File: src/rtl/arch_state_dumper.sv
// arch_state_dumper: end-of-run architectural state reader for the single-cycle machine
// Watches inst and a cycle budget. On halt it walks the register file and then a
// data-memory window, emitting each word on a valid/ready stream.
// Optional feature macro: ARCH_STATE_PC_TRACE_EN (per-clock PC trace during RUN plus trace_drops).
// Ports:
//   clk, reset        rising-edge clock, synchronous active-low reset
//   inst, pc          instruction fetched by machine and its byte PC
//   rf_raddr/rf_rdata spare register-file read port (combinational data)
//   mem_raddr/mem_rdata spare data-memory read port, word index (combinational data)
//   out_valid/out_ready/out_data/out_kind  dump stream (kind 0=PC, 1=register, 2=memory)
//   halted, dump_done sticky status flags
//   trace_drops       saturating count of unaccepted PC trace words (macro only)
module arch_state_dumper #(
    parameter int          NUM_REGS   = 32,
    parameter logic [31:0] MEM_BASE   = 32'h4000,
    parameter int          MEM_WORDS  = 4,
    parameter int          MAX_CYCLES = 64
) (
    input  logic        clk,
    input  logic        reset,
    input  logic [31:0] inst,
    input  logic [31:0] pc,
    output logic [4:0]  rf_raddr,
    input  logic [31:0] rf_rdata,
    output logic [31:0] mem_raddr,
    input  logic [31:0] mem_rdata,
    output logic        out_valid,
    input  logic        out_ready,
    output logic [31:0] out_data,
    output logic [1:0]  out_kind,
    output logic        halted,
    output logic        dump_done
`ifdef ARCH_STATE_PC_TRACE_EN
    ,
    output logic [15:0] trace_drops
`endif
);
    localparam int TOTAL = NUM_REGS + MEM_WORDS;
    localparam int IW    = $clog2(TOTAL);
    localparam int CW    = $clog2(MAX_CYCLES + 1);
    localparam logic [IW-1:0] NREG_I = IW'(NUM_REGS);
    localparam logic [IW-1:0] LAST_I = IW'(TOTAL - 1);
    localparam logic [CW-1:0] CMAX   = CW'(MAX_CYCLES - 1);

    typedef enum logic [1:0] {RUN, FETCH, PRESENT, DONE} state_t;

    state_t        state, state_n;
    logic [CW-1:0] count, count_n;
    logic [IW-1:0] idx, idx_n;
    logic [31:0]   data_n;
    logic [1:0]    kind_n;
    logic          valid_n, halted_n, done_n;
    logic [4:0]    rf_q;
    logic [31:0]   mem_q;
    logic          is_reg, halt_now, accept;

    assign is_reg   = idx < NREG_I;
    // A zero instruction only counts once the first RUN cycle is behind us;
    // an x/z instruction never matches the case-equality test.
    assign halt_now = (count == CMAX) || (count != '0 && inst === 32'h0);
    assign accept   = out_valid && out_ready;
    // Addresses are driven from idx only while fetching, otherwise they hold.
    assign rf_raddr  = (state == FETCH && is_reg) ? 5'(idx) : rf_q;
    assign mem_raddr = (state == FETCH && !is_reg) ? MEM_BASE + 32'(idx - NREG_I) : mem_q;

`ifdef ARCH_STATE_PC_TRACE_EN
    logic [15:0] drops_n;
`else
    logic unused_pc;
    assign unused_pc = ^pc;
`endif

    always_comb begin
        state_n  = state;
        count_n  = count;
        idx_n    = idx;
        data_n   = out_data;
        kind_n   = out_kind;
        valid_n  = out_valid;
        halted_n = halted;
        done_n   = dump_done;
`ifdef ARCH_STATE_PC_TRACE_EN
        drops_n  = trace_drops;
`endif
        case (state)
            RUN: begin
                count_n = count + 1'b1;
`ifdef ARCH_STATE_PC_TRACE_EN
                // The trace word is overwritten every clock whether or not it was taken.
                drops_n = (out_valid && !out_ready && trace_drops != 16'hffff) ? trace_drops + 1'b1 : trace_drops;
                valid_n = 1'b1;
                data_n  = pc;
                kind_n  = 2'd0;
`endif
                if (halt_now) begin
                    state_n  = FETCH;
                    halted_n = 1'b1;
                    idx_n    = '0;
                    valid_n  = 1'b0;
                end
            end
            FETCH: begin
                data_n  = is_reg ? rf_rdata : mem_rdata;
                kind_n  = is_reg ? 2'd1 : 2'd2;
                valid_n = 1'b1;
                state_n = PRESENT;
            end
            PRESENT: begin
                if (accept) begin
                    valid_n = 1'b0;
                    state_n = (idx == LAST_I) ? DONE : FETCH;
                    done_n  = idx == LAST_I;
                    idx_n   = (idx == LAST_I) ? idx : idx + 1'b1;
                end
            end
            DONE: valid_n = 1'b0;
        endcase
    end

    always_ff @(posedge clk) begin
        if (!reset) begin
            state     <= RUN;
            count     <= '0;
            idx       <= '0;
            out_data  <= '0;
            out_kind  <= '0;
            out_valid <= 1'b0;
            halted    <= 1'b0;
            dump_done <= 1'b0;
            rf_q      <= '0;
            mem_q     <= MEM_BASE;
`ifdef ARCH_STATE_PC_TRACE_EN
            trace_drops <= '0;
`endif
        end else begin
            state     <= state_n;
            count     <= count_n;
            idx       <= idx_n;
            out_data  <= data_n;
            out_kind  <= kind_n;
            out_valid <= valid_n;
            halted    <= halted_n;
            dump_done <= done_n;
            rf_q      <= rf_raddr;
            mem_q     <= mem_raddr;
`ifdef ARCH_STATE_PC_TRACE_EN
            trace_drops <= drops_n;
`endif
        end
    end
endmodule
File: config.mk
export PLATFORM = ihp-sg13g2
export DESIGN_NAME = arch_state_dumper
export DESIGN_NICKNAME = d
export VERILOG_FILES = /design/src/rtl/arch_state_dumper.sv
export SDC_FILE = /design/constraint.sdc
export NUM_CORES = 1
export LEC_CHECK = 0
export ABC_AREA = 1
export BUFFER_PORTS_ARGS = -buffer_cell sg13g2_buf_4
export CORE_MARGIN = 22
export CORE_UTILIZATION = 40
export DETAILED_ROUTE_END_ITERATION = 16
export GPL_TIMING_DRIVEN = 0
export PLACE_DENSITY = 0.69
export SKIP_LAST_GASP = 1
export SYNTH_ARGS = -nofsm -noshare
export SYNTH_HDL_FRONTEND = slang
export SYNTH_SLANG_ARGS = --single-unit
export TNS_END_PERCENT = 1
File: constraint.sdc
create_clock -name clk -period 1.74 [get_ports clk]
set_input_delay 0.174 -clock clk [delete_from_list [all_inputs] [get_ports clk]]
set_output_delay 0.174 -clock clk [all_outputs]
set_load 0.02 [all_outputs]
* Word level (Yosys, flattened, before mapping)
Index checks and enable logic that the tools add are counted.
** Word-level totals
- Bits in registers :: 89
- Input port bits :: 131
- Output and inout bits :: 74
- Word-level logic and storage cells :: 54
** Cells by class
- Add/sub/neg operators :: 4
- $lt $le $gt $ge :: 1
- Equality and inequality tests :: 9
- Multiplexer cells :: 15
- Reduce and logical (&&, ||, !) cells :: 15
** Operators by type and width (count)
- $mux W32 :: 2
- $eqx A32 B1 Y1 const B :: 1
- $mux W6 :: 3
- $add A16 B7 Y17 const A :: 1
- $pmux W6 S2 :: 1
- $mux W2 :: 4
- $add A7 B1 Y7 const B :: 1
- $eq A7 B6 Y1 const B :: 1
- $reduce_bool A7 Y1 :: 1
- $sub A6 B6 Y7 const B :: 1
- $add A6 B1 Y6 const B :: 1
- $eq A6 B6 Y1 const B :: 1
- $lt A6 B6 Y1 const B :: 1
- $ne A2 B2 Y1 const B :: 3
- $pmux W2 S3 :: 1
- $reduce_and A2 Y1 :: 3
- $mux W5 :: 1
- $eq A2 B2 Y1 const B :: 2
- $logic_and A1 B1 Y1 :: 4
- $pmux W1 S4 :: 1
- $reduce_and A4 Y1 :: 1
- $reduce_and A3 Y1 :: 1
- $reduce_bool A3 Y1 :: 1
- $eq A2 B1 Y1 const B :: 1
- 5 further kinds :: 6

* Logic depth before layout (Yosys ltp)
Gate-level depths: netlist of the first run.
- Depth in word-level cells :: 5
- Mapped depth :: 13
- Mapped depth without buffers :: 13

* Worst setup path before layout of the first run
Ideal clock, no wire load.
- Path type :: reg2out
- Start :: register state[0]
- End :: output mem_raddr[10]
- Arrival time :: 935 ps
- Data required time :: 1566 ps
- Path slack :: 631 ps
- Cell stages (with the launch flop) :: 9
- Buffers on the path :: 3
- Cells stage by stage :: dfrbpq_1 -> inv_2 -> nor2_2 -> inv_4 -> nor2_1 -> buf_2 -> buf_2 -> buf_2 -> nor2_1
** On the way
- Longest elaborated chain between the ends :: 3
** Ends and longest elaborated chain
- from (decl) :: line 47 : state_t state, state_n;
- from (signal assigned) :: line 136 : state <= state_n;
- $eq A2 B1 Y1 :: line 64 : assign mem_raddr = (state == FETCH && !is_reg) ? MEM_BASE + 32'(idx - NREG_I) : mem_q;
- $logic_and A1 B1 Y1 :: line 64
- $mux W32 :: line 64
- to (decl) :: line 25 : output logic [31:0] mem_raddr,
Every way passes these cells.

* Final worst setup path of the first run
- Start :: register state[0]
- End :: output mem_raddr[9]
The elaborated chain is that of the path after synthesis.

==> impl_metrics.py, run 1 <==
metrics = {
    "grt": {
        "grt_pass1_wl_um": 31000,
        "grt-busiest-layer": "Metal2",
        "metal2_usage_pct": 20.4,
        "antenna_found_initial": 0,
        "grtUsagemetal4_pct": 0.108,
        "overflow": 0,
        "use_metal3_pct": 14.0,
        "first_global_vias": 4310,
        "grt_usage_pct": 8.43,
        "grt_max_degree": 17,
    },
    "sta": {
        "grt_setup_unrepaired": "yes",
        "slew_headroom_pct": 90.4,
        "setup-violations-final": 0,
        "finalCritPeriodShare_pct": 93.5,
        "drv_slew": 0,
        "fin_ws_ps": 113,
        "hold_slack_ps": 18.1,
        "fanout_violations": 1,
        "finClkSkew_ps": 2.73,
        "fmax_ghz": 0.615,
        "finalCriticalPeriod_ps": 1630,
        "worst_pin_slew_ps": 242,
        "hold_viol": 0,
    },
    "hold_path": {
        "hold_path.class": "input pin to flip-flop",
        "min_delay_worst_endpoint": "out_data[27]",
        "hp-start": "rf_rdata[27]",
        "hold_depth": 3,
    },
    "synthesis": {
        "yosys.area.top_type": "dfrbpq_1",
        "ys_types": 27,
        "syn_inst": 482,
        "synth-main-ff-cell": "dfrbpq_1",
        "yosys-top-cells-count": "dfrbpq_1 (89), nor2_1 (80), inv_1 (53), nand2_1 (51), a21oi_1 (37)",
        "yosys_warnings": 1,
        "synthTopCellsByArea": "dfrbpq_1 (57%), nor2_1 (7.5%), nand2_1 (4.8%), a21oi_1 (4.4%), nor3_1 (4.1%)",
        "yosysTopAreaCellShare_pct": 56.7,
        "synth.most_common_cell": "dfrbpq_1",
        "synth-seq-cells": 89,
        "netlist_area_sq_mm": 0.00769,
        "ys_seq_area_share_pct": 56.7,
        "synth_area_per_cell_sq_um": 16.0,
    },
    "power": {
        "fin_total_pwr_uw": 4220,
        "p_clk_share_pct": 29.1,
        "power.density_mw_per_mm2": 357,
        "swShare_pct": 14.4,
        "p_leak_uw": 0.524,
        "p_switching_uw": 608,
        "p_int_uw": 3610,
        "p_comb_share_pct": 5.3,
        "seqPwrFrac_pct": 65.6,
        "ir_drop_mv": 5.73,
    },
    "clock_network": {
        "cts_tree": "done",
        "clkLatencyLatePin_ps": 340,
        "h-tree-depth": 4,
        "cts_sinks": 89,
        "cts-root-buf": "buf_4",
        "numCtsBuffers": 17,
        "clk_path_buf_depth": 2,
        "path_clk_slew_ps": 40,
    },
    "placement": {
        "routabilityCongestion": 0.626,
        "post_dp_cell_area_sq_mm": 0.0110,
        "io_buffers": 171,
        "hpwl_um": 17200,
        "post-place-ws_ps": -53.3,
    },
    "finish": {
        "drive_gt1_share_pct": 30.7,
        "layout.nets": 938,
        "fin_area_sq_mm": 0.0118,
        "diodes": 0,
        "syn_to_final_growth_pct": 53.6,
    },
    "floorplanning": {
        "dieArea_sq_mm": 0.0334,
        "tapCellCount": 0,
        "start_util_pct": 40.9,
        "rows": 36,
        "ios": 205,
        "core_sq_mm": 0.0188,
        "die_w_um": 183,
        "die_h_um": 183,
    },
    "worst_setup_path": {
        "cpMaxStageDelayCell": "dfrbpq_2",
        "crit_type": "flip-flop to primary output",
        "crit_top_cell": "buf_4",
        "cp.arrival_ps": 1450,
        "rrSetupSlack_ps": 330,
        "crit_fanout": 8,
        "cp.required_ps": 1570,
        "r2r-start": "state[0]",
        "cp_num_buf_inv": 8,
        "cp_cell_sequence": "inv_2 > nor2_2 > inv_4 > nor2_2 > buf_8 > buf_8 > buf_4 > buf_2 > buf_4 > nor2_1 > buf_4",
        "critPathLaunchType": "flip-flop",
        "endpoint_kind": "primary output",
        "r2r_end": "out_data[6]",
        "slowest_delay_ps": 210,
        "critical-path-top-delay-family": "buffers and inverters",
        "r2r_cells": 10,
    },
    "detailed_routing": {
        "viasPerCell": 5.09,
        "via_count": 4135,
        "ant_nets": 0,
        "drc": 0,
        "wl_per_cell_um": 25.7,
        "drt_pass1_iterations": 4,
        "drt_iter0_drc": 205,
        "drt-total-wl_um": 20900,
    },
    "status": {
        "status": "finished, violations left",
        "violations": "fanout limit",
    },
    "job": {
        "drv_cap": 0,
    },
}
-- kinds of logic after synthesis --
| family | Yosys count | synth area share [%] |
|---|---|---|
| AOI/OAI and AO/OA | 83 | 11.4 |
| other | 1 | 0.0944 |
| and+or+nand+nor | 223 | 24.2 |
| DFF | 89 | 56.7 |
| buffers and inverters | 86 | 7.55 |
-- how the worst max path moves through the flow --
| stage | startpoint | end | slack [ps] | cells after the start |
|---|---|---|---|---|
| finish | state[0] | mem_raddr[9] | 110 | 11 |
| global route | state[0] | mem_raddr[9] | -30 | 11 |
| CTS | state[0] | mem_raddr[30] | -50 | 11 |
| detailed placement | state[0] | mem_raddr[30] | -50 | 11 |
| global placement | state[0] | mem_raddr[30] | 290 | 9 |
| floorplan | state[0] | mem_raddr[10] | 630 | 8 |
-- area by class of cell --
type                    instances  area, sq um
inverters                      60          350
plain buffers                  26          259
clock buffers                  17          392
multi-input cells             306         2750
flip-flops and latches         89         4360
repair buffers                218         3020
clock inverters                 7         38.1
fillers                       981         7000
tie cells                      89          646
-- flip-flops by register name, indices dropped and copies added, names as in the netlist, 2 cells and up --
signal,count
count,7
idx,6
mem_q,32
out_data,32
out_kind,2
rf_q,5
state,2
-- power by group through the flow --
stage	Sequential, uW	Combinational [uW]	Clock (uW)
final	2770	223	1230
after global placement	2800	186	0
after CTS	2770	205	1260
after detailed placement	2800	196	0
after global routing	2770	242	1330
after floorplan	2800	56.6	0
-- per-stage QoR --
step / utilization (%) / instances / setup TNS, ps
6_report: 62.8 / 812 / 0
5_1_grt: 62.8 / 812 / -109
4_1_cts: 61.6 / 799 / -545
3_5_place_dp: 58.5 / 767 / -270
3_3_place_gp: 57.5 / 741 / 0
2_1_floorplan: - / 570 / 0
-- cell usage in the layout (no fill, tap or decap), drive strengths merged --
master,synthesis,routed
a21o,10,10
a21oi,37,37
a221oi,8,8
a22oi,26,26
and2,1,1
and3,1,1
buf,26,245
dfrbpq,89,89
dlygate4sd3,0,16
inv,60,67
nand2,61,61
nand2b,1,1
nand3,10,10
nand4,4,4
nor2,101,101
nor2b,8,8
nor3,36,36
o21ai,2,2
tiehi,1,89
-- per-layer routing --
layer / part of all wire (%) / routed length (um)
Metal5: 0 / 0
Metal4: 2.5 / 526
Metal3: 47 / 9740
Metal2: 51 / 10600
-- what timing repair did --
| item | CTS | global route |
|---|---|---|
| setup buffers | 2 | 3 |
| resized for setup | 11 | 7 |
| endpoints found under the hold margin | 6 | 10 |
| endpoints found under the setup margin | 34 | 31 |
| pin swaps | 2 | 1 |
| hold buffers | 6 | 10 |
-- worst min-delay path: stages --
cell and delay [ps]:
buf_4 60, nand2_1 30, a21oi_1 50
(Power assumes the default switching activity.)
==> run 2: changes to the inputs <==
==> constraint.sdc (replaced) <==
create_clock -name clk -period 1.9 [get_ports clk]
set_input_delay 0.19 -clock clk [delete_from_list [all_inputs] [get_ports clk]]
set_output_delay 0.19 -clock clk [all_outputs]
set_load 0.02 [all_outputs]
==> impl_metrics.py, run 2 (synthesis gave the netlist of run 1 again) <==
metrics = {
    "sta": {
        "fmax_ghz": 0.570,
        "slew_headroom_pct": 90.4,
        "setup_tns_ps": 0,
        "grt_setup_unrepaired": "yes",
        "finalCritPeriodShare_pct": 92.3,
        "drv_slew": 0,
        "finClkSkew_ps": 3.31,
        "worst_pin_slew_ps": 241,
        "hold_viol": 0,
        "setup-violations-final": 0,
        "hold_slack_ps": 25.0,
        "fanout_violations": 1,
        "finalCriticalPeriod_ps": 1750,
        "fin_ws_ps": 146,
    },
    "finish": {
        "largest_registers": "mem_q: 32 flops, out_data: 32 flops, count: 7 flops",
        "fin_area_sq_mm": 0.0115,
        "diodes": 0,
        "fill_cells": 1006,
        "syn_to_final_growth_pct": 49.6,
        "layout.nets": 920,
        "layout_common_cells": "buf_4 (175), tiehi (89), dfrbpq_1 (87), nor2_1 (79), inv_1 (60)",
        "layout_commonest_cell": "buf_4",
        "drive_gt1_share_pct": 31.2,
    },
    "placement": {
        "routabilityCongestion": 0.626,
        "io_buffers": 171,
        "post_dp_cell_area_sq_mm": 0.0110,
        "hpwl_um": 17200,
        "post-place-ws_ps": 90.7,
    },
    "worst_setup_path": {
        "cp_cell_sequence": "inv_2 > nor2_2 > inv_4 > nor2_2 > buf_2 > buf_1 > nor2_1 > a21o_1 > inv_1 > buf_4",
        "critical-path-top-delay-family": "buffers and inverters",
        "cp.arrival_ps": 1560,
        "endpoint_kind": "primary output",
        "cpMaxStageDelayCell": "dfrbpq_2",
        "r2r-start": "state[0]",
        "critPathLaunchType": "flip-flop",
        "crit_type": "flip-flop to primary output",
        "cp.required_ps": 1710,
        "cp_num_buf_inv": 6,
        "crit_top_cell": "nor2_2",
        "slowest_delay_ps": 210,
        "crit_fanout": 8,
        "critPathLaunch": "state[0]",
    },
    "floorplanning": {
        "start_util_pct": 40.9,
        "die_w_um": 183,
        "rows": 36,
        "core_sq_mm": 0.0188,
        "die_h_um": 183,
        "ios": 205,
        "tapCellCount": 0,
        "dieArea_sq_mm": 0.0334,
    },
    "detailed_routing": {
        "viasPerCell": 5.11,
        "wl_per_cell_um": 25.6,
        "ant_nets": 0,
        "drc": 0,
        "drt_pass1_iterations": 4,
        "drt_iter0_drc": 219,
        "via_count": 4058,
        "drt-total-wl_um": 20300,
    },
    "power": {
        "ir_drop_mv": 5.39,
        "power.density_mw_per_mm2": 335,
        "p_leak_uw": 0.535,
    },
    "clock_network": {
        "cts_tree": "done",
        "cts_sinks": 89,
        "clk_path_buf_depth": 2,
        "h-tree-depth": 4,
        "clkLatencyLatePin_ps": 340,
        "path_clk_slew_ps": 40,
        "numCtsBuffers": 17,
        "cts-root-buf": "buf_4",
    },
    "grt": {
        "first_global_vias": 4272,
        "grt_pass1_wl_um": 30800,
        "grt_max_degree": 17,
        "grt_usage_pct": 8.37,
        "antenna_found_initial": 0,
        "overflow": 0,
    },
    "hold_path": {
        "hold_path.class": "input pin to flip-flop",
        "hp-start": "mem_rdata[30]",
    },
    "status": {
        "status": "finished, violations left",
        "violations": "fanout limit",
    },
    "job": {
        "drv_cap": 0,
    },
}
==> run 2: changes by cell type in the layout (fill, tap and decap cells not counted) <==
cell	previous run	this run
dlygate4sd3_1	16	1
buf_2	9	12
buf_1	39	37
buf_4	177	175
buf_8	20	18
==> run 2: per-layer routing <==
metal	part of all wire [%]	up-vias	track usage [%]	wire length [um]
Metal1	-	2179	-	-
Metal4	1.6	0	0.108	330
Metal5	0	-	0	0
Metal2	51	1811	20.2	10300
Metal3	48	68	13.8	9650
==> run 2: final cells by class <==
class	instances	area (sq um)	area share, %
sequential	89	4360	37.9
multi-input combinational	306	2750	23.9
timing repair buffer	200	2720	23.7
tie	89	646	5.62
clock buffer	17	392	3.41
inverter	60	350	3.04
buffer	26	245	2.13
clock inverter	7	38.1	0.331
==> run 2: per-stage QoR <==
step	total power, uW	util (%)	instances
after detailed placement	2740	58.5	767
final	3850	61.1	794
after floorplan	2610	-	570
after global routing	3950	61.1	794
after CTS	3870	60.9	792
after global placement	2730	57.5	741
==> run 2: where the power goes <==
group | switching (uW) | internal (uW) | total (uW)
combinational | 70.3 | 112 | 183
sequential | 2.39 | 2530 | 2540
clock | 483 | 647 | 1130
total | 556 | 3290 | 3850
==> run 2: worst paths after layout <==
kind / endpoint / slack, ps / cells past startpoint
max reg2reg: out_data[19] / 610 / 8
min: out_data[30] / 20 / 3
min reg2reg: mem_q[21] / 280 / 2
max: rf_raddr[3] / 150 / 10
==> run 2: tightest hold or removal path, delay by kind of cell <==
family / cells / cell delay [ps]
buf+inv: 1 / 60
compound gates: 1 / 50
simple gates: 1 / 30
==> run 2: what timing repair did <==
action / 4_1_cts / 5_1_grt
hold buffers: 0 / 1
resized for setup: 8 / 4
setup buffers: 1 / 1
endpoints found under the hold margin: 0 / 1
pin swaps: 1 / 1
endpoints found under the setup margin: 31 / 27
==> run 3: changes to the inputs <==
==> constraint.sdc (replaced) <==
create_clock -name clk -period 1.7 [get_ports clk]
set_input_delay 0.17 -clock clk [delete_from_list [all_inputs] [get_ports clk]]
set_output_delay 0.17 -clock clk [all_outputs]
set_load 0.02 [all_outputs]
==> impl_metrics.py, run 3 (synthesis gave the netlist of run 1 again) <==
metrics = {
    "status": {
        "status": "finished, violations left",
        "violations": "fanout limit",
    },
    "worst_setup_path": {
        "critical-path-top-delay-family": "buffers and inverters",
        "cp.arrival_ps": 1430,
        "slowest_delay_ps": 210,
        "endpoint_kind": "primary output",
        "r2r_end": "out_data[2]",
        "crit_top_cell": "buf_8",
        "cpMaxStageDelayCell": "dfrbpq_2",
        "cp.required_ps": 1530,
        "rrSetupSlack_ps": 300,
        "r2r_cells": 10,
        "critPathLaunchType": "flip-flop",
        "crit_fanout": 8,
        "cp_num_buf_inv": 8,
        "r2r-start": "state[0]",
        "crit_type": "flip-flop to primary output",
        "cp_cell_sequence": "inv_2 > nor2_2 > inv_4 > nor2_2 > buf_8 > buf_2 > buf_8 > buf_2 > buf_8 > nor2_1 > buf_4",
    },
    "placement": {
        "placedCellCount": 767,
        "hpwl_um": 17200,
        "post-place-ws_ps": -89.3,
        "io_buffers": 171,
        "routabilityCongestion": 0.626,
    },
    "sta": {
        "fanout_violations": 1,
        "fmax_ghz": 0.625,
        "setup_tns_ps": 0,
        "setup-violations-final": 0,
        "finClkSkew_ps": 3.05,
        "hold_viol": 0,
        "hold_slack_ps": 18.5,
        "drv_slew": 0,
        "finalCriticalPeriod_ps": 1600,
        "slew_headroom_pct": 90.4,
        "finalCritPeriodShare_pct": 94.1,
        "grt_setup_unrepaired": "yes",
        "worst_pin_slew_ps": 240,
        "fin_ws_ps": 101,
    },
    "floorplanning": {
        "rows": 36,
        "die_w_um": 183,
        "die_h_um": 183,
        "core_sq_mm": 0.0188,
        "start_util_pct": 40.9,
        "ios": 205,
        "tapCellCount": 0,
        "dieArea_sq_mm": 0.0334,
    },
    "power": {
        "p_leak_uw": 0.521,
        "ir_drop_mv": 5.52,
        "power.density_mw_per_mm2": 364,
    },
    "detailed_routing": {
        "drc": 0,
        "viasPerCell": 5.08,
        "wl_per_cell_um": 25.5,
        "drt-total-wl_um": 20900,
        "route.top_layer_used": "Metal5",
        "wl_metal3_um": 9750,
        "ant_nets": 0,
        "drt_pass1_iterations": 4,
        "via_count": 4159,
        "drt_iter0_drc": 236,
        "wl_metal4_um": 360,
        "drt-metal2-wl_um": 10800,
    },
    "clock_network": {
        "path_clk_slew_ps": 40,
        "cts_tree": "done",
        "clk_path_buf_depth": 2,
        "numCtsBuffers": 17,
        "clkLatencyLatePin_ps": 340,
        "cts_sinks": 89,
        "h-tree-depth": 4,
        "cts-root-buf": "buf_4",
    },
    "finish": {
        "layout_commonest_cell": "buf_4",
        "regArea_sq_mm": 0.00436,
        "drive_gt1_share_pct": 30.4,
        "largest_registers": "mem_q: 32 flops, out_data: 32 flops, count: 7 flops",
        "multi_input_area_sq_mm": 0.00275,
        "layout_common_cells": "buf_4 (175), tiehi (89), dfrbpq_1 (87), nor2_1 (79), inv_1 (60)",
        "fin_cells": 819,
        "layout.nets": 945,
        "syn_to_final_growth_pct": 54.7,
        "diodes": 0,
        "fill_cells": 974,
    },
    "grt": {
        "first_global_vias": 4349,
        "overflow": 0,
        "grt_usage_pct": 8.50,
        "grt_max_degree": 17,
        "antenna_found_initial": 0,
        "grt_pass1_wl_um": 31300,
    },
    "hold_path": {
        "hold_depth": 3,
        "hp-start": "mem_rdata[22]",
        "hold_path.class": "input pin to flip-flop",
        "min_delay_worst_endpoint": "out_data[22]",
    },
    "job": {
        "drv_cap": 0,
    },
}
==> run 3: area by class of cell <==
cell class	count	area share [%]
multi-input cells	306	23.1
inverters	60	2.94
clock inverters	7	0.320
flip-flops and latches	89	36.7
tie cells	89	5.43
clock buffers	17	3.29
plain buffers	26	2.18
repair buffers	225	26.1
==> run 3: layer usage <==
layer | vias up | global-route usage, %
Metal4 | 2 | 0.230
Metal2 | 1857 | 20.5
Metal5 | - | 0
Metal3 | 68 | 14.0
Metal1 | 2232 | -
==> run 3: metrics by stage <==
| step | util [%] | total power, uW | area, sq um |
|---|---|---|---|
| after floorplan | - | 2920 | 8330 |
| after global placement | 57.5 | 3060 | 10800 |
| after detailed placement | 58.5 | 3060 | 11000 |
| after CTS | 62.0 | 4340 | 11700 |
| after global routing | 63.3 | 4450 | 11900 |
| final | 63.3 | 4330 | 11900 |
==> run 3: worst reg2reg max path, stage by stage (launching register included) <==
cell      delay [ps]
dfrbpq_2         210
inv_2             50
nor2_2           110
inv_4             50
buf_1             70
nor2_2            70
buf_1            170
buf_1            140
buf_1            210
a22oi_1          110
a21oi_1           90
==> run 3: how the worst max path moves through the flow <==
stage	end	cells past startpoint	from
after floorplan	mem_raddr[10]	8	state[0]
after global placement	mem_raddr[30]	9	state[0]
after detailed placement	mem_raddr[30]	11	state[0]
after CTS	mem_raddr[30]	11	state[0]
after global routing	mem_raddr[30]	11	state[0]
final	mem_raddr[30]	11	state[0]
==> run 3: report_power, final <==
part | switching, uW | internal (uW)
sequential | 2.66 | 2830
clock | 541 | 723
combinational | 84.2 | 146
==> run 3: what timing repair did <==
| action | 4_1_cts | 5_1_grt |
|---|---|---|
| hold buffers | 11 | 7 |
| setup endpoints to repair | 34 | 33 |
| resized for setup | 11 | 9 |
| pin swaps | 2 | 1 |
| setup buffers | 2 | 8 |
| hold endpoints to repair | 11 | 8 |
